This design was run with a modified .lib file in place of the original IHP SG13G2 PDK's. Gate delays, capacitances and power were changed (see the excerpt below), so these are not the results of the original IHP SG13G2. The PDK's .lef, .gds and wire RC files are unchanged.

`src/rtl/midi_writer.sv`:
```
// Serial MIDI transmitter: latches a note-on/note-off request and shifts the
// three-byte message (status, note, velocity) out as 8N1 UART frames.
module midi_writer #(
  parameter int unsigned CLKS_PER_BIT = 128
) (
  input  logic       clk,
  input  logic       rst,
  input  logic       send,
  input  logic       note_on,
  input  logic [3:0] channel,
  input  logic [6:0] note,
  input  logic [6:0] velocity,
  output logic       midi_out,
  output logic       busy,
  output logic       done
);

  // Handshake: send acts as valid and !busy as ready. A request is taken on an
  // edge where the writer is idle (or finishing its last stop bit) and send=1;
  // send while busy is dropped, nothing is queued.
  typedef enum logic [1:0] {
    IDLE  = 2'd0,
    START = 2'd1,
    DATA  = 2'd2,
    STOP  = 2'd3
  } state_t;

  localparam logic [11:0] TIMER_LAST = 12'(CLKS_PER_BIT - 1);

  state_t      state;
  logic [11:0] timer;
  logic [2:0]  bit_idx;
  logic [1:0]  byte_idx;
  logic [7:0]  status_q;
  logic [7:0]  byte1_q;
  logic [7:0]  byte2_q;
  logic [7:0]  shreg;

  logic [7:0]  cur_byte;
  logic [7:0]  new_status;
  logic [7:0]  new_byte1;
  logic [7:0]  new_byte2;
  logic        bit_end;
  logic        last_byte;

  always_comb begin
    new_status = {(note_on ? 4'h9 : 4'h8), channel};
    new_byte1  = {1'b0, note};
    new_byte2  = {1'b0, velocity};
    bit_end    = (timer == TIMER_LAST);
    last_byte  = (byte_idx == 2'd2);
    case (byte_idx)
      2'd0:    cur_byte = status_q;
      2'd1:    cur_byte = byte1_q;
      default: cur_byte = byte2_q;
    endcase
  end

  always_ff @(posedge clk) begin
    if (rst) begin
      state    <= IDLE;
      timer    <= '0;
      bit_idx  <= '0;
      byte_idx <= '0;
      status_q <= '0;
      byte1_q  <= '0;
      byte2_q  <= '0;
      shreg    <= '0;
      midi_out <= 1'b1;
      busy     <= 1'b0;
      done     <= 1'b0;
    end else begin
      done <= 1'b0;
      case (state)
        IDLE: begin
          midi_out <= 1'b1;
          busy     <= 1'b0;
          timer    <= '0;
          bit_idx  <= '0;
          byte_idx <= '0;
          if (send) begin
            status_q <= new_status;
            byte1_q  <= new_byte1;
            byte2_q  <= new_byte2;
            busy     <= 1'b1;
            midi_out <= 1'b0;
            state    <= START;
          end
        end

        START: begin
          if (bit_end) begin
            timer    <= '0;
            bit_idx  <= '0;
            midi_out <= cur_byte[0];
            shreg    <= {1'b0, cur_byte[7:1]};
            state    <= DATA;
          end else begin
            timer <= timer + 12'd1;
          end
        end

        DATA: begin
          if (bit_end) begin
            timer <= '0;
            if (bit_idx == 3'd7) begin
              midi_out <= 1'b1;
              state    <= STOP;
            end else begin
              bit_idx  <= bit_idx + 3'd1;
              midi_out <= shreg[0];
              shreg    <= {1'b0, shreg[7:1]};
            end
          end else begin
            timer <= timer + 12'd1;
          end
        end

        STOP: begin
          if (bit_end) begin
            timer <= '0;
            if (!last_byte) begin
              byte_idx <= byte_idx + 2'd1;
              midi_out <= 1'b0;
              state    <= START;
            end else begin
              done     <= 1'b1;
              byte_idx <= '0;
              // A request waiting at the end of the last stop bit starts the
              // next start bit immediately, so held-send streams have no gap.
              if (send) begin
                status_q <= new_status;
                byte1_q  <= new_byte1;
                byte2_q  <= new_byte2;
                midi_out <= 1'b0;
                state    <= START;
              end else begin
                busy     <= 1'b0;
                midi_out <= 1'b1;
                state    <= IDLE;
              end
            end
          end else begin
            timer <= timer + 12'd1;
          end
        end

        default: begin
          state    <= IDLE;
          midi_out <= 1'b1;
          busy     <= 1'b0;
        end
      endcase
    end
  end

endmodule

```
`config.mk`:
```
export PLATFORM = ihp-sg13g2
export DESIGN_NAME = midi_writer
export DESIGN_NICKNAME = d
export VERILOG_FILES = /design/src/rtl/midi_writer.sv
export SDC_FILE = /design/constraint.sdc
export NUM_CORES = 1
export LEC_CHECK = 0
export BUFFER_PORTS_ARGS = -buffer_cell sg13g2_buf_2
export CORE_MARGIN = 24
export CORE_UTILIZATION = 61
export CTS_CLUSTER_DIAMETER = 40
export CTS_CLUSTER_SIZE = 7
export DETAILED_ROUTE_END_ITERATION = 10
export LIB_FILES = /design/modified/sg13g2_stdcell_typ_1p20V_25C.lib
export PLACE_DENSITY = 0.82
export RECOVER_POWER = 50
export SYNTH_ARGS = -nofsm -noshare
export SYNTH_HDL_FRONTEND = slang
export SYNTH_SLANG_ARGS = --single-unit
```
`constraint.sdc`:
```
create_clock -name clk -period 0.9 [get_ports clk]
set_input_delay 0.18 -clock clk [delete_from_list [all_inputs] [get_ports clk]]
set_output_delay 0.18 -clock clk [all_outputs]
set_load 0.01 [all_outputs]
```
`ihp-sg13g2_excerpts/config.mk`:
```
# Excerpt of ihp-sg13g2/config.mk
# The design's config.mk overrides what is set with ?=.
export DONT_USE_CELLS += \
sg13g2_lgcp_1 \
sg13g2_sighold \
sg13g2_slgcp_1 \
sg13g2_dfrbp_2
export IO_PLACER_V ?= Metal2
export IO_PLACER_H ?= Metal3
export MIN_ROUTING_LAYER    ?= Metal2
export MAX_ROUTING_LAYER    ?= Metal5
```
`ihp-sg13g2_excerpts/tech.lef`:
```
# Excerpt of ihp-sg13g2/lef/sg13g2_tech.lef
LAYER Metal2
  TYPE ROUTING ;
  DIRECTION VERTICAL ;
  PITCH 0.48 ;
  WIDTH 0.20 ;
END Metal2
LAYER Metal3
  TYPE ROUTING ;
  DIRECTION HORIZONTAL ;
  PITCH 0.42 ;
  WIDTH 0.20 ;
END Metal3
LAYER Metal4
  TYPE ROUTING ;
  DIRECTION VERTICAL ;
  PITCH 0.48 ;
  WIDTH 0.20 ;
END Metal4
LAYER Metal5
  TYPE ROUTING ;
  DIRECTION HORIZONTAL ;
  PITCH 0.42 ;
  WIDTH 0.20 ;
END Metal5
# Excerpt of ihp-sg13g2/lef/sg13g2_stdcell.lef
SITE CoreSite
  CLASS CORE ;
  SIZE 0.48 BY 3.78 ;
END CoreSite
```
`ihp-sg13g2_excerpts/setRC.tcl`:
```
# Excerpt of ihp-sg13g2/setRC.tcl
# Resistance in kohm and capacitance in pF, per um of wire. Final timing uses extracted values instead.
set_layer_rc -layer Metal2 -resistance 2.53519E-03 -capacitance 1.69121E-04
set_layer_rc -layer Metal3 -resistance 1.54329E-03 -capacitance 1.82832E-04
set_layer_rc -layer Metal4 -resistance 6.31424E-04 -capacitance 1.66454E-04
set_layer_rc -layer Metal5 -resistance 6.84051E-04 -capacitance 8.57431E-05
set_wire_rc -signal -resistance 2.07259E-03 -capacitance 1.73072E-04
set_wire_rc -clock -resistance 2.48603E-03 -capacitance 1.44812E-04
```
`ihp-sg13g2_excerpts/modified/cells.lib`:
```
/* Modified .lib (not the original IHP SG13G2 values) */
/* An excerpt, not the whole library; the values are the modified ones that the flow read. It holds,
   for a selection of cell families, the type with the most instances after synthesis of run 1. It
   also covers part of the worst setup path after layout of run 1. Some of that path's arcs have
   their delay table, with only the index points near the path's slews and loads. Of an arc's
   conditions, only those that set its delay on the path are kept. The other tables are samples, cut
   to their first index points. Everything else is left out. */
/* /design/modified/sg13g2_stdcell_typ_1p20V_25C.lib (modified) */
library (sg13g2_stdcell_typ_1p20V_25C) {
  delay_model : table_lookup;
  capacitive_load_unit (1,pf);
  leakage_power_unit : "1pW";
  time_unit : "1ns";
  voltage_unit : "1V";
  nom_voltage : 1.2;
  power_lut_template (POWER_7x7ds1) {
    variable_1 : input_transition_time;
    variable_2 : total_output_net_capacitance;
  }
  lu_table_template (TIMING_DELAY_7x7ds1) {
    variable_1 : input_net_transition;
    variable_2 : total_output_net_capacitance;
  }
  power_lut_template (passive_POWER_7x1ds1) {
    variable_1 : input_transition_time;
  }
  cell (sg13g2_a21oi_1) {
    area : 9.072;
    cell_leakage_power : 206.059;
    pin (Y) {
      direction : "output";
      function : "!((A1*A2)+B1)";
      timing () {
        related_pin : "A1";
        timing_sense : negative_unate;
        timing_type : combinational;
        cell_rise (TIMING_DELAY_7x7ds1) {
          index_1 ("0.0186, 0.0966, 0.174");
          index_2 ("0.001, 0.0234, 0.039");
          values ( \
            "0.0440956, 0.167981, 0.252612", \
            "0.0682889, 0.198492, 0.283522", \
            "0.0815324, 0.224145, 0.310256" \
          );
        }
      }
    }
    pin (A1) {
      direction : "input";
      capacitance : 0.00373726;
      rise_capacitance : 0.00370254;
      fall_capacitance : 0.00377198;
    }
    pin (A2) {
      direction : "input";
      capacitance : 0.00378137;
      rise_capacitance : 0.00383882;
      fall_capacitance : 0.00372392;
    }
    pin (B1) {
      direction : "input";
      capacitance : 0.00356908;
      rise_capacitance : 0.00365651;
      fall_capacitance : 0.00348166;
    }
  }
  cell (sg13g2_and3_1) {
    area : 12.7008;
    pin (X) {
      direction : "output";
      function : "(A*B*C)";
      timing () {
        related_pin : "B";
        timing_sense : positive_unate;
        timing_type : combinational;
        cell_rise (TIMING_DELAY_7x7ds1) {
          index_1 ("0.0186, 0.0966, 0.174");
          index_2 ("0.001, 0.0234");
          values ( \
            "0.0733376, 0.129183", \
            "0.0960379, 0.152417", \
            "0.112891, 0.170503" \
          );
        }
      }
    }
    pin (A) {
      direction : "input";
      capacitance : 0.00286536;
      rise_capacitance : 0.00285732;
      fall_capacitance : 0.0028734;
    }
    pin (B) {
      direction : "input";
      capacitance : 0.00284128;
      rise_capacitance : 0.00288888;
      fall_capacitance : 0.00279369;
    }
    pin (C) {
      direction : "input";
      capacitance : 0.0028504;
      rise_capacitance : 0.00291157;
      fall_capacitance : 0.00278924;
    }
  }
  cell (sg13g2_and4_1) {
    area : 14.5152;
    cell_leakage_power : 322.047;
    pin (X) {
      direction : "output";
      function : "(A*B*C*D)";
      timing () {
        related_pin : "D";
        timing_sense : positive_unate;
        timing_type : combinational;
        cell_rise (TIMING_DELAY_7x7ds1) {
          index_1 ("0.0186, 0.0966");
          index_2 ("0.039, 0.0648, 0.108");
          values ( \
            "0.198351, 0.251914, 0.340605", \
            "0.219224, 0.272891, 0.361696" \
          );
        }
      }
    }
    pin (A) {
      direction : "input";
      capacitance : 0.00267784;
      rise_capacitance : 0.00266273;
      fall_capacitance : 0.00269295;
    }
    pin (B) {
      direction : "input";
      capacitance : 0.00282024;
      rise_capacitance : 0.00285919;
      fall_capacitance : 0.00278128;
    }
    pin (C) {
      direction : "input";
      capacitance : 0.00281504;
      rise_capacitance : 0.00286452;
      fall_capacitance : 0.00276557;
    }
    pin (D) {
      direction : "input";
      capacitance : 0.00282404;
      rise_capacitance : 0.00288418;
      fall_capacitance : 0.00276389;
    }
  }
  cell (sg13g2_buf_1) {
    area : 7.2576;
    cell_leakage_power : 194.158;
    pin (X) {
      direction : "output";
      function : "A";
      timing () {
        related_pin : "A";
        timing_sense : positive_unate;
        timing_type : combinational;
        cell_rise (TIMING_DELAY_7x7ds1) {
          index_1 ("0.0186, 0.0966, 0.174");
          index_2 ("0.001, 0.0234");
          values ( \
            "0.0328026, 0.0761079", \
            "0.054763, 0.0984905", \
            "0.0685001, 0.112714" \
          );
        }
      }
    }
    pin (A) {
      direction : "input";
      capacitance : 0.00276134;
      rise_capacitance : 0.00279713;
      fall_capacitance : 0.00272554;
    }
  }
  cell (sg13g2_dfrbpq_1) {
    area : 48.9888;
    cell_leakage_power : 990.401;
    pin (Q) {
      direction : "output";
      function : "IQ";
      timing () {
        related_pin : "CLK";
        timing_sense : non_unate;
        timing_type : rising_edge;
        cell_rise (TIMING_DELAY_7x7ds1) {
          index_1 ("0.0186, 0.0966");
          index_2 ("0.0234, 0.039");
          values ( \
            "0.150658, 0.180113", \
            "0.176597, 0.206131" \
          );
        }
      }
    }
    pin (CLK) {
      direction : "input";
      capacitance : 0.00304665;
      rise_capacitance : 0.00326629;
      fall_capacitance : 0.0027904;
      internal_power () {
        rise_power (passive_POWER_7x1ds1) {
          index_1 ("0.0186, 0.0966, 0.174");
          values ( \
            "0.0117096, 0.0113001, 0.0113281" \
          );
        }
      }
    }
    pin (D) {
      direction : "input";
      capacitance : 0.00156158;
      rise_capacitance : 0.00155048;
      fall_capacitance : 0.00157269;
    }
    pin (RESET_B) {
      direction : "input";
      capacitance : 0.00559533;
      rise_capacitance : 0.00560625;
      fall_capacitance : 0.00558622;
    }
    ff (IQ,IQN) {
      clear : "RESET_B'";
      clocked_on : "CLK";
      next_state : "D";
    }
  }
  cell (sg13g2_inv_1) {
    area : 5.4432;
    cell_leakage_power : 107.735;
    pin (Y) {
      direction : "output";
      function : "!(A)";
      timing () {
        related_pin : "A";
        timing_sense : negative_unate;
        timing_type : combinational;
        cell_rise (TIMING_DELAY_7x7ds1) {
          index_1 ("0.0186, 0.0966");
          index_2 ("0.001, 0.0234");
          values ( \
            "0.0185082, 0.0764072", \
            "0.0358501, 0.114641" \
          );
        }
      }
    }
    pin (A) {
      direction : "input";
      capacitance : 0.00289612;
      rise_capacitance : 0.00294839;
      fall_capacitance : 0.00284387;
    }
  }
  cell (sg13g2_mux2_1) {
    area : 18.144;
    cell_leakage_power : 359.655;
    pin (X) {
      direction : "output";
      function : "(!S*A0)+(S*A1)";
      timing () {
        related_pin : "S";
        timing_sense : negative_unate;
        timing_type : combinational;
        when : "(A0 * !A1)";
        cell_rise (TIMING_DELAY_7x7ds1) {
          index_1 ("0.0186, 0.0966");
          index_2 ("0.001, 0.0234, 0.039");
          values ( \
            "0.0982277, 0.157083, 0.194214", \
            "0.126534, 0.185478, 0.22262" \
          );
        }
      }
    }
    pin (A0) {
      direction : "input";
      capacitance : 0.00311422;
      rise_capacitance : 0.00316177;
      fall_capacitance : 0.00306665;
    }
    pin (A1) {
      direction : "input";
      capacitance : 0.00323076;
      rise_capacitance : 0.00327813;
      fall_capacitance : 0.0031834;
    }
    pin (S) {
      direction : "input";
      capacitance : 0.00565635;
      rise_capacitance : 0.00570818;
      fall_capacitance : 0.00560451;
    }
  }
  cell (sg13g2_nand2b_2) {
    area : 14.5152;
    pin (Y) {
      direction : "output";
      function : "!(!A_N*B)";
      timing () {
        related_pin : "B";
        timing_sense : negative_unate;
        timing_type : combinational;
        cell_fall (TIMING_DELAY_7x7ds1) {
          index_1 ("0.0966, 0.174");
          index_2 ("0.001, 0.0468");
          values ( \
            "0.0242742, 0.085188", \
            "0.0301217, 0.103127" \
          );
        }
      }
    }
    pin (A_N) {
      direction : "input";
      capacitance : 0.00246364;
      rise_capacitance : 0.00249994;
      fall_capacitance : 0.00242735;
    }
    pin (B) {
      direction : "input";
      capacitance : 0.00628954;
      rise_capacitance : 0.00639339;
      fall_capacitance : 0.00618569;
    }
  }
  cell (sg13g2_nand3_1) {
    area : 9.072;
    cell_leakage_power : 134.265;
    pin (Y) {
      direction : "output";
      function : "!(A*B*C)";
      internal_power () {
        related_pin : "C";
        rise_power (POWER_7x7ds1) {
          index_1 ("0.0186, 0.0966, 0.174");
          index_2 ("0.001, 0.0234, 0.039");
          values ( \
            "0.00263106, 0.00264439, 0.00260007", \
            "0.00239354, 0.00252503, 0.00251854", \
            "0.00246054, 0.00246193, 0.00249749" \
          );
        }
      }
    }
    pin (A) {
      direction : "input";
      capacitance : 0.00322534;
      rise_capacitance : 0.00326563;
      fall_capacitance : 0.00318506;
    }
    pin (B) {
      direction : "input";
      capacitance : 0.00337063;
      rise_capacitance : 0.0034887;
      fall_capacitance : 0.00325256;
    }
    pin (C) {
      direction : "input";
      capacitance : 0.00333667;
      rise_capacitance : 0.00347228;
      fall_capacitance : 0.00320106;
    }
  }
  cell (sg13g2_nor2_1) {
    area : 7.2576;
    cell_leakage_power : 170.822;
    pin (Y) {
      direction : "output";
      function : "!(A+B)";
      timing () {
        related_pin : "A";
        timing_sense : negative_unate;
        timing_type : combinational;
        cell_rise (TIMING_DELAY_7x7ds1) {
          index_1 ("0.0186, 0.0966");
          index_2 ("0.001, 0.0234");
          values ( \
            "0.0268467, 0.110667", \
            "0.0419908, 0.130586" \
          );
        }
      }
    }
    pin (A) {
      direction : "input";
      capacitance : 0.00276702;
      rise_capacitance : 0.00274108;
      fall_capacitance : 0.00279295;
    }
    pin (B) {
      direction : "input";
      capacitance : 0.00265634;
      rise_capacitance : 0.00272342;
      fall_capacitance : 0.00258926;
    }
  }
  cell (sg13g2_o21ai_1) {
    area : 9.072;
    cell_leakage_power : 302.67;
    pin (Y) {
      direction : "output";
      function : "!((A1+A2)*B1)";
      timing () {
        related_pin : "A1";
        timing_sense : negative_unate;
        timing_type : combinational;
        cell_rise (TIMING_DELAY_7x7ds1) {
          index_1 ("0.0186, 0.0966");
          index_2 ("0.001, 0.0234, 0.039");
          values ( \
            "0.0334207, 0.111813, 0.165492", \
            "0.0476741, 0.128016, 0.181836" \
          );
        }
      }
    }
    pin (A1) {
      direction : "input";
      capacitance : 0.00340527;
      rise_capacitance : 0.00349882;
      fall_capacitance : 0.00331171;
    }
    pin (A2) {
      direction : "input";
      capacitance : 0.00337401;
      rise_capacitance : 0.00356282;
      fall_capacitance : 0.0031852;
    }
    pin (B1) {
      direction : "input";
      capacitance : 0.00324173;
      rise_capacitance : 0.00333262;
      fall_capacitance : 0.00315084;
    }
  }
  cell (sg13g2_or4_1) {
    area : 14.5152;
    cell_leakage_power : 268.075;
    pin (X) {
      direction : "output";
      function : "(A+B+C+D)";
      timing () {
        related_pin : "A";
        timing_sense : positive_unate;
        timing_type : combinational;
        cell_rise (TIMING_DELAY_7x7ds1) {
          index_1 ("0.0186, 0.0966, 0.174");
          index_2 ("0.001, 0.0234");
          values ( \
            "0.0479605, 0.0974056", \
            "0.0785473, 0.127884", \
            "0.0996833, 0.149897" \
          );
        }
      }
      internal_power () {
        related_pin : "D";
        rise_power (POWER_7x7ds1) {
          index_1 ("0.0186, 0.0966");
          index_2 ("0.001, 0.0234, 0.039");
          values ( \
            "0.00660128, 0.00711928, 0.00712238", \
            "0.00635006, 0.00674747, 0.00686166" \
          );
        }
      }
    }
    pin (A) {
      direction : "input";
      capacitance : 0.0024067;
      rise_capacitance : 0.00241895;
      fall_capacitance : 0.00239445;
    }
    pin (B) {
      direction : "input";
      capacitance : 0.00232235;
      rise_capacitance : 0.00235499;
      fall_capacitance : 0.00228972;
    }
    pin (C) {
      direction : "input";
      capacitance : 0.00229188;
      rise_capacitance : 0.00233929;
      fall_capacitance : 0.00224448;
    }
    pin (D) {
      direction : "input";
      capacitance : 0.00221553;
      rise_capacitance : 0.00231251;
      fall_capacitance : 0.00211855;
    }
  }
  cell (sg13g2_tiehi) {
    area : 7.2576;
    cell_leakage_power : 80.1312;
    pin (L_HI) {
      direction : "output";
      function : "1";
    }
  }
  cell (sg13g2_xnor2_1) {
    area : 14.5152;
    cell_leakage_power : 518.08;
    pin (Y) {
      direction : "output";
      function : "!(A^B)";
      timing () {
        related_pin : "A";
        timing_sense : non_unate;
        timing_type : combinational;
        cell_rise (TIMING_DELAY_7x7ds1) {
          index_1 ("0.0186, 0.0966, 0.174");
          index_2 ("0.001, 0.0234");
          values ( \
            "0.028286, 0.0969358", \
            "0.0426077, 0.113663", \
            "0.0515045, 0.128111" \
          );
        }
      }
    }
    pin (A) {
      direction : "input";
      capacitance : 0.00747698;
      rise_capacitance : 0.00752112;
      fall_capacitance : 0.00743284;
    }
    pin (B) {
      direction : "input";
      capacitance : 0.00676745;
      rise_capacitance : 0.00679578;
      fall_capacitance : 0.00673912;
    }
  }
}
```
The following results are with the modified .lib, not the original.
# Use of the excerpt's cells after synthesis of run 1
[synth_cell_usage]
columns = ["cell", "n", "area_um2"]
rows = [
  ["dfrbpq_1", 49, 2400.5],
  ["nor2_1", 39, 283.0],
  ["nand3_1", 32, 290.3],
  ["a21oi_1", 30, 272.2],
  ["inv_1", 26, 141.5],
  ["buf_1", 23, 166.9],
  ["or4_1", 20, 290.3],
  ["o21ai_1", 10, 90.7],
  ["mux2_1", 8, 145.2],
  ["xnor2_1", 6, 87.1],
  ["and4_1", 4, 58.1],
  ["nand2b_2", 1, 14.5],
  ["and3_1", 1, 12.7],
  ["tiehi", 1, 7.3],
  ["types not in the excerpt (20)", 150, 1534.2],
  ["all cells", 400, 5794.4],
]

# Cell delays on the worst setup path of the routed design of run 1
# Loads are pin plus wire capacitance. Wire resistance can move a delay away from a plain table lookup.
[layout_path_start]
path_kind = "register to register"
launch_clock_arrival_ns = 0.1513
[layout_path_arcs]
columns = ["cell", "pins", "edge_in_out", "wire_delay_in_ns", "in_slew_ns", "fanout", "load_cap_pF", "arc_delay_ns"]
rows = [
  ["dfrbpq_1", "CLK -> Q", "rise -> rise", 0.0000, 0.0333, 4, 0.0241, 0.1567],
  ["and3_1", "B -> X", "rise -> rise", 0.0002, 0.0706, 5, 0.0211, 0.1387],
  ["and4_1", "D -> X", "rise -> rise", 0.0002, 0.0747, 8, 0.0476, 0.2306],
  ["nand2b_2", "B -> Y", "rise -> fall", 0.0013, 0.1527, 6, 0.0426, 0.0912],
  ["mux2_1", "S -> X", "fall -> rise", 0.0003, 0.0810, 1, 0.0084, 0.1402],
]
[layout_path_end]
arrival_time_ns = 0.9108
t_required_ns = 0.9694
path_slack_ns = 0.0587

The following results are with the modified .lib, not the original.
==> results of run 1 <==
## kinds of logic (layout without fill, tap and decap cells)
kind of cell	count (synthesis)	count (layout)	synth area share [%]
AO/OA/AOI/OAI	76	76	13.7
buffers and inverters	63	124	8.17
other	1	49	0.125
AND/OR/NAND/NOR	192	192	31.3
XOR/XNOR	11	11	2.76
flip-flops	49	49	41.4
multiplexers	8	8	2.51
## per-stage QoR
stage | std cells | hold WS, ps | utilization, % | power, uW | worst slack (ps)
finish | 509 | 178 | 72.2 | 4870 | 58.7
global route | 509 | 161 | 72.2 | 5070 | 13.5
CTS | 509 | 168 | 72.4 | 4890 | 62.3
detailed placement | 493 | 206 | 70.2 | 3890 | 75.7
global placement | 493 | 200 | 70.2 | 3870 | 84.5
floorplan | 448 | 191 | - | 3730 | 139
## placed cells by master, fill, tap and decap left out, drive strengths merged, types with 5 or more instances in the layout
cell / n
nand2b: 27
nor4: 9
xor2: 5
or4: 20
a221oi: 9
nor2: 39
nand2: 26
nand3: 32
xnor2: 6
or2: 5
a21oi: 30
nor3: 9
tiehi: 49
buf: 97
a21o: 5
a22oi: 22
mux2: 8
dfrbpq: 49
o21ai: 10
nor2b: 12
inv: 27
## critical path, stage by stage (launching register included)
cell and delay, ps:
dfrbpq_1 160, and3_1 140, and4_1 230, nand2b_2 90
mux2_1 140
## routing by layer
layer   vias up  GRT usage, %  part of all wire [%]
Metal3       72          10.7                    43
Metal2     1330          19.7                    53
Metal4        2        0.0430                   4.1
Metal5        -             0                  0.26
Metal1     1604             -                     -
## synthesized netlist by cell type (all sizes together)
library cell,count
nand2,26
nand4,4
nand2b,27
xnor2,6
nand3,32
or4,20
nor3,9
a221oi,9
and4,4
nor4,9
inv,27
nor2b,12
xor2,5
dfrbpq,49
o21ai,10
nor2,39
and3,1
or2,5
a22oi,22
buf,36
or3,1
nand3b,2
and2,1
a21oi,30
a21o,5
mux2,8
tiehi,1
## repair_timing
action / CTS / global route
endpoints found under the hold margin: 0 / 0
gates resized for setup: 0 / 1
endpoints found under the setup margin: 0 / 1
## power by group through the flow
stage	Sequential [uW]	Combinational (uW)	Clock (uW)
after global placement	3410	461	0
after floorplan	3380	348	0
after global routing	3390	546	1130
after CTS	3380	480	1030
final	3380	488	1000
after detailed placement	3410	477	0
## final cells by class
type / count / area, um^2 / area share (%)
Tie cell: 49 / 356 / 5.35
Timing Repair Buffer: 81 / 644 / 9.69
Sequential cell: 49 / 2400 / 36.1
Multi-Input combinational cell: 287 / 2900 / 43.7
Clock buffer: 16 / 194 / 2.92
Inverter: 27 / 149 / 2.24
## final timing paths
| path | slack, ps | from | cells after the start | to |
|---|---|---|---|---|
| setup / recovery | 60 | timer[5]$_SDFF_PP0_ | 4 | shreg[2]$_SDFFE_PP0P_ |
| hold / removal | 180 | send | 3 | busy$_SDFFE_PP0P_ |
| setup reg to reg | 60 | timer[5]$_SDFF_PP0_ | 4 | shreg[2]$_SDFFE_PP0P_ |
| hold reg to reg | 210 | timer[11]$_SDFF_PP0_ | 2 | timer[11]$_SDFF_PP0_ |
## state kept, by name (all words and copies together), names as in the netlist
register and cells:
timer 12, midi_out 1, bit_idx 3, status_q 6, state 2, shreg 7
busy 1, byte_idx 2, byte1_q 7, byte2_q 7, done 1
==> flow_summary_export.csv, run 1 <==
group,metric,value,unit
clock_tree,cts_buffer_depth,2,
die,initial_core_util,62.9,%
clock_tree,cts.sinks,49,
routing,wl_metal2,5.66,mm
clock_tree,cts_tree,"done",
min_path,holdCritPathClass,"in -> reg",
routing,vias_per_cell,5.91,
die,ios,25,
power_and_ir_drop,pwr-share-comb,10.0,%
routing,dr_total_vias,3008,
sta,period_needed,841,ps
routing,drt-total-wl,10.7,mm
final_layout,final_cell_area,6650,um^2
power_and_ir_drop,power_switching,893,uW
sta,rsz0062_at_grt,"false",
final_layout,fin_nets,526,
synth,yosys.cell_types.count,34,
global_routing,grt_pass1_wl,18.3,mm
routing,drc,0,
sta,fin_tns_setup,0,ps
routing,routed-wl-metal4,436,um
critical_path,cp_max_fo,8,
routing,dr.pass1.iters,4,
power_and_ir_drop,switching_share,18.3,%
clock_tree,root_buffer,"buf_4",
die,die_w,145,um
die,n_tap_cell,0,
die,fp.dieH,145,um
power_and_ir_drop,power.leakage,0.287,uW
sta,setup_viol,0,
place,place_area,6470,um^2
sta,fanout_violations,0,
final_layout,antennaDiodeCount,0,
final_layout,area_delta_synth_final,14.7,%
power_and_ir_drop,irDropWorstVdd,16.5,mV
synth,ys_ff_latch,49,
critical_path,critPathArrivalTime,910,ps
place,dp_hpwl,8.28,mm
routing,drtIter0Drc,201,
global_routing,antenna_found_initial,0,
place,portBuffers,24,
sta,slew-limit-headroom,90.6,%
sta,tightest_slew,236,ps
clock_tree,numCtsBuffers,9,
critical_path,crit_path_end_kind,"register",
run,maxCapViolations,0,
global_routing,grt_pass1_vias,3076,
sta,clock_skew,3.38,ps
critical_path,required,970,ps
global_routing,grt_max_degree,9,
critical_path,crit_path_start_kind,"register",
power_and_ir_drop,p_int,3980,uW
sta,slew_viol_final,0,
clock_tree,cts_hold_buf,0,
routing,drtAntennaViolNets,0,
final_layout,drive_above_1_share,8.64,%
sta,post-route-period-util,93.5,%
global_routing,grt_overflow,0,
power_and_ir_drop,p_clk_share,20.6,%
routing,wl_per_cell,21.1,um
synth,synthCells,400,
clock_tree,clock_latency,150,ps
global_routing,grt.total_usage,7.34,%
power_and_ir_drop,p_seq_share,69.4,%
final_layout,num-fill-cells,464,
synth,yosysTopAreaCell,"dfrbpq_1",
synth,yosysSeqAreaShare,41.4,%
critical_path,setup.worst_path.class,"reg -> reg",
routing,route.metal3.wl,4.61,mm
synth,synth.top_cells.by_area,"dfrbpq_1 (41%), nand3_1 (5.0%), or4_1 (5.0%)",
die,coreArea,9210,um^2
synth,syn_avg_cell_area,14.5,um^2
place,gp_congestion,0.473,
die,fp-row-count,25,
synth,synth_top_cell_area_share,41.4,%
clock_tree,clk_pin_slew,30,ps
die,die_area,21200,um^2
clock_tree,htreeDepth,3,
sta,finalHoldViolations,0,
synth,yosys_warnings,1,
clock_tree,cts_setup_buffers,0,
power_and_ir_drop,powerDensity,733,nW/um^2
run_status,outcome,"finished, final reports clean",
synth,synth_area,5800,um^2
sta,max_freq,1190,MHz
No activity file was read; power rests on OpenSTA's default activity.
==> run 2, diff against run 1 <==
- CORE_UTILIZATION: 61 -> 45
- PLACE_DENSITY: 0.82 -> unset
- SETUP_SLACK_MARGIN: unset -> 0.2
The following results are with the modified .lib, not the original.
==> run 2 against run 1 <==
- cell area grew 9.5%
- non-clock buffer count up 36
- hold slack improved by 21 ps
- largest power group unchanged
==> flow_summary_export.csv, run 2 (synthesis results as in run 1) <==
group,metric,value,unit
final_layout,largest_register_ffs,12,
min_path,hp-start,"note[0]",
power_and_ir_drop,p_clk_share,20.4,%
place,gp_congestion,0.473,
critical_path,crit_top_cell,"buf_1",
final_layout,area_delta_synth_final,25.5,%
global_routing,grt_use_metal4,0.0692,%
die,ios,25,
final_layout,most-common-layout-cells,"buf_1 (67), tiehi (49), buf_2 (40)",
sta,finalHoldViolations,0,
place,dp_hpwl,8.28,mm
routing,drc,0,
power_and_ir_drop,power.leakage,0.532,uW
die,coreArea,12400,um^2
critical_path,cpPeakStageDelay,140,ps
power_and_ir_drop,switching_share,18.3,%
min_path,holdCritPathClass,"in -> reg",
clock_tree,htreeDepth,3,
routing,drtIter0Drc,195,
global_routing,grt_overflow,0,
run,maxCapViolations,0,
global_routing,grt.total_usage,5.90,%
final_layout,num-fill-cells,685,
global_routing,grt_use_metal2,15.2,%
sta,fanout_violations,0,
place,post-place-ws,63.2,ps
sta,slew_viol_final,0,
die,die_area,26100,um^2
sta,period_needed,787,ps
final_layout,drive_above_1_share,17.6,%
critical_path,slowest_stage,"and4_2",
clock_tree,cts_tree,"done",
global_routing,grt_max_degree,9,
global_routing,antenna_found_initial,0,
clock_tree,cts_buffer_depth,2,
clock_tree,cts_hold_buf,0,
die,fp.dieH,161,um
critical_path,critPathArrivalTime,860,ps
critical_path,required,970,ps
final_layout,final_util,58.6,%
sta,post-route-period-util,87.4,%
die,initial_core_util,46.7,%
place,portBuffers,24,
clock_tree,root_buffer,"buf_4",
routing,wl_per_cell,20.8,um
routing,drt-total-wl,11.4,mm
min_path,holdPathStages,4,
final_layout,fin_nets,562,
power_and_ir_drop,powerDensity,676,nW/um^2
critical_path,rr_startpoint,"timer[2]$_SDFF_PP0_",
critical_path,reg2reg_to,"timer[6]$_SDFF_PP0_",
sta,rsz0062_at_grt,"true",
sta,slew-limit-headroom,92.6,%
critical_path,r2r_setup_slack,110,ps
final_layout,top_register,"timer",
critical_path,crit_path_start_kind,"register",
critical_path,setup.worst_path.class,"reg -> reg",
critical_path,crit_chain,"and4_2, buf_2, buf_1, buf_1, buf_1, buf_1, nand3_1, xor2_1, nor2_1",
power_and_ir_drop,pwr-share-comb,10.8,%
global_routing,grt_pass1_vias,3148,
critical_path,reg2reg_depth,9,
global_routing,grt_pass1_wl,18.3,mm
clock_tree,clock_latency,150,ps
min_path,holdPathEnd,"byte1_q[0]$_SDFFE_PP0P_",
clock_tree,cts.sinks,49,
routing,vias_per_cell,5.80,
sta,holdWs,199,ps
routing,dr.pass1.iters,4,
routing,drtAntennaViolNets,0,
critical_path,cp_max_fo,4,
sta,timing.final.ws_setup,113,ps
critical_path,crit_path_end_kind,"register",
die,die_w,161,um
power_and_ir_drop,power_switching,901,uW
power_and_ir_drop,p_seq_share,68.8,%
sta,setup_viol,0,
clock_tree,clk_pin_slew,40,ps
routing,route.metal3.wl,4.87,mm
final_layout,antennaDiodeCount,0,
power_and_ir_drop,p_int,4010,uW
run_status,outcome,"finished, final reports clean",
die,n_tap_cell,0,
global_routing,grt_use_metal3,9.00,%
sta,max_freq,1270,MHz
routing,routed-wl-metal4,397,um
global_routing,busiest_layer,"Metal2",
die,fp-row-count,29,
sta,fin_tns_setup,0,ps
final_layout,final_common_cell,"buf_1",
sta,clock_skew,5.44,ps
routing,wl_metal2,6.09,mm
routing,dr_total_vias,3160,
power_and_ir_drop,irDropWorstVdd,11.4,mV
clock_tree,numCtsBuffers,9,
sta,tightest_slew,186,ps
## run 2: stage by stage
step	cell area, um^2	cells	power (uW)
2_1_floorplan	6160	448	3730
3_3_place_gp	6540	495	3900
3_5_place_dp	6540	495	3910
4_1_cts	7040	529	4940
5_1_grt	7280	545	5110
6_report	7280	545	4920
## run 2: power groups by stage
stage	clock (uW)	sequential, uW	combinational, uW
after floorplan	0	3390	348
after global placement	0	3410	488
after detailed placement	0	3410	494
after CTS	1040	3380	514
after global routing	1130	3390	589
final	1000	3380	530
## run 2: worst max-delay path by stage
stage                          endpoint  cells past startpoint                  start  slack [ps]
2_1_floorplan     shreg[0]$_SDFFE_PP0P_                      7    timer[2]$_SDFF_PP0_         170
3_3_place_gp    byte2_q[2]$_SDFFE_PP0P_                      5  state[1]$_SDFFE_PP0P_          70
3_5_place_dp   status_q[2]$_SDFFE_PP0P_                      7    timer[3]$_SDFF_PP0_          60
4_1_cts        status_q[2]$_SDFFE_PP0P_                      7    timer[2]$_SDFF_PP0_         140
5_1_grt             timer[6]$_SDFF_PP0_                      9    timer[2]$_SDFF_PP0_          60
6_report            timer[6]$_SDFF_PP0_                      9    timer[2]$_SDFF_PP0_         110
## run 2: what timing repair did
action                                  CTS  global route
hold endpoints to repair                  0             0
resized for setup                        41            32
pin swaps                                15            18
setup buffers                            18            16
endpoints found under the setup margin   42            49
## run 2: critical path, delay by kind of cell (launching register included)
family,cells,cell delay (ps)
AND/OR/NAND/NOR,3,240
flip-flops,1,130
buffers and inverters,5,280
XOR/XNOR,1,50
## run 2: layout make-up
cell class	count	area [um^2]	share of cell area (%)
multi-input cells	287	2980	40.9
flip-flops and latches	49	2420	33.3
repair buffers	117	1170	16.1
tie cells	49	356	4.89
clock buffers	16	194	2.67
inverters	27	154	2.12
## run 2: routing by layer
layer	vias to the layer above	part of all wire [%]
Metal5	-	0
Metal4	0	3.5
Metal3	66	43
Metal2	1418	54
Metal1	1676	-
==> run 3, diff against run 2 <==
- BUFFER_PORTS_ARGS: -buffer_cell sg13g2_buf_2 -> -buffer_cell sg13g2_buf_1
The following results are with the modified .lib, not the original.
==> run 3 against run 2 <==
- cell area is 3.0% lower
- register-to-register slack hardly changed
- final cell count is 2.0% lower
- sequential power hardly changed
- sequential share of layout area is 1.0 points higher
- clock skew is 1.4 ps lower
- non-clock buffer count is 11 lower
- core utilization is 1.8 points lower
- hold slack worse by 5.7 ps
- sequential cell count stayed put
- combinational power is 2% lower
- largest power group unchanged
==> flow_summary_export.csv, run 3 (synthesis results as in run 1) <==
group,metric,value,unit
routing,wl_per_cell,20.7,um
place,placedCellCount,493,
routing,drtIter0Drc,162,
die,initial_core_util,46.7,%
place,post-place-ws,59.1,ps
final_layout,drive_above_1_share,13.5,%
sta,setup_viol,0,
sta,rsz0062_at_grt,"true",
critical_path,reg2reg_depth,7,
power_and_ir_drop,switching_share,18.5,%
run,maxCapViolations,0,
sta,post-route-period-util,88.6,%
die,fp-row-count,29,
final_layout,area_delta_synth_final,21.7,%
clock_tree,clock_latency,160,ps
sta,tightest_slew,191,ps
sta,finalHoldViolations,0,
die,ios,25,
sta,fanout_violations,0,
min_path,holdCritPathClass,"in -> reg",
final_layout,final_common_cell,"buf_1",
final_layout,final_cell_area,7050,um^2
global_routing,antenna_found_initial,0,
sta,slew-limit-headroom,92.4,%
clock_tree,cts_hold_buf,0,
power_and_ir_drop,power.leakage,0.538,uW
power_and_ir_drop,irDropWorstVdd,10.7,mV
power_and_ir_drop,pwr-share-comb,10.5,%
run_status,outcome,"finished, final reports clean",
sta,clock_skew,4.00,ps
global_routing,grt_max_degree,9,
global_routing,grt_pass1_wl,17.5,mm
global_routing,grt.total_usage,5.75,%
power_and_ir_drop,powerDensity,697,nW/um^2
sta,fin_tns_setup,0,ps
clock_tree,clk_pin_slew,40,ps
clock_tree,cts.sinks,49,
power_and_ir_drop,p_seq_share,68.9,%
die,die_area,26100,um^2
global_routing,grt_pass1_vias,2964,
clock_tree,htreeDepth,3,
routing,dr.pass1.iters,4,
clock_tree,cts_buffer_depth,2,
power_and_ir_drop,p_int,4000,uW
sta,max_freq,1250,MHz
place,gp_congestion,0.475,
routing,drc,0,
final_layout,most-common-layout-cells,"buf_1 (76), tiehi (49), dfrbpq_1 (39)",
sta,timing.final.ws_setup,103,ps
sta,holdWs,194,ps
die,n_tap_cell,0,
critical_path,required,980,ps
die,die_w,161,um
routing,vias_per_cell,5.80,
routing,drtAntennaViolNets,0,
clock_tree,numCtsBuffers,9,
sta,slew_viol_final,0,
place,portBuffers,24,
critical_path,critPathArrivalTime,880,ps
final_layout,antennaDiodeCount,0,
routing,drt-total-wl,11.1,mm
min_path,holdPathStages,4,
power_and_ir_drop,power_switching,909,uW
die,fp.dieH,161,um
global_routing,grt_overflow,0,
place,place_area,6450,um^2
critical_path,setup.worst_path.class,"reg -> reg",
critical_path,crit_path_start_kind,"register",
final_layout,top_register,"timer",
power_and_ir_drop,p_clk_share,20.6,%
critical_path,cp_max_fo,6,
die,coreArea,12400,um^2
place,dp_hpwl,8.13,mm
final_layout,instances_no_fill,534,
clock_tree,cts_tree,"done",
clock_tree,root_buffer,"buf_4",
final_layout,fin_nets,551,
final_layout,largest_register_ffs,12,
sta,period_needed,797,ps
critical_path,crit_path_end_kind,"register",
routing,dr_total_vias,3099,
-- run 3: cell types whose count changed in the layout (fill, tap and decap cells not counted), moves of 2 or more --
cell / before / now
inv_2: 1 / 3
buf_2: 40 / 24
buf_1: 67 / 76
inv_1: 25 / 23
and4_2: 2 / 0
nand2_1: 24 / 26
and4_1: 2 / 4
nand2_2: 2 / 0
buf_8: 12 / 8
-- run 3: through the flow --
stage | power (uW) | utilization [%]
3_3_place_gp | 3880 | 51.9
6_report | 4910 | 56.8
5_1_grt | 5100 | 56.8
3_5_place_dp | 3880 | 51.9
2_1_floorplan | 3730 | -
4_1_cts | 4910 | 55.4
-- run 3: path summary, 6_finish.rpt --
kind              slack (ps)                   from                       end
setup / recovery         100  state[1]$_SDFFE_PP0P_  status_q[2]$_SDFFE_PP0P_
hold / removal           190             channel[0]  status_q[0]$_SDFFE_PP0P_
setup reg to reg         100  state[1]$_SDFFE_PP0P_  status_q[2]$_SDFFE_PP0P_
hold reg to reg          210    timer[6]$_SDFF_PP0_       timer[6]$_SDFF_PP0_
-- run 3: what timing repair did --
action / CTS / global route
pin swaps: 9 / 16
gates resized for setup: 39 / 24
setup buffers: 13 / 12
setup endpoints to repair: 46 / 48
-- run 3: per-layer routing --
layer   GRT usage (%)  wire length (um)  vias up
Metal1              -                 -     1655
Metal2           14.8              6190     1385
Metal3           8.81              4690       57
Metal4         0.0519               189        2
Metal5              0                 6        -
-- run 3: area by class of cell --
cell class                 instances  area (um^2)
fill                             719         5360
multi-input combinational        287         2950
inverter                          27          165
sequential                        49         2420
timing repair buffer             106          967
clock buffer                      16          194
tie                               49          356
-- run 3: power groups by stage --
stage	combinational, uW	sequential [uW]	clock (uW)
detailed placement	465	3420	0
global route	574	3400	1120
global placement	459	3420	0
finish	518	3390	1010
CTS	479	3380	1050
floorplan	348	3390	0
-- run 3: worst max-delay path, cell delays in order (launching register included) --
cell	delay (ps)
dfrbpq_1	160
buf_1	110
inv_8	30
or3_2	130
buf_4	60
buf_2	60
or4_1	140
nand3_1	20
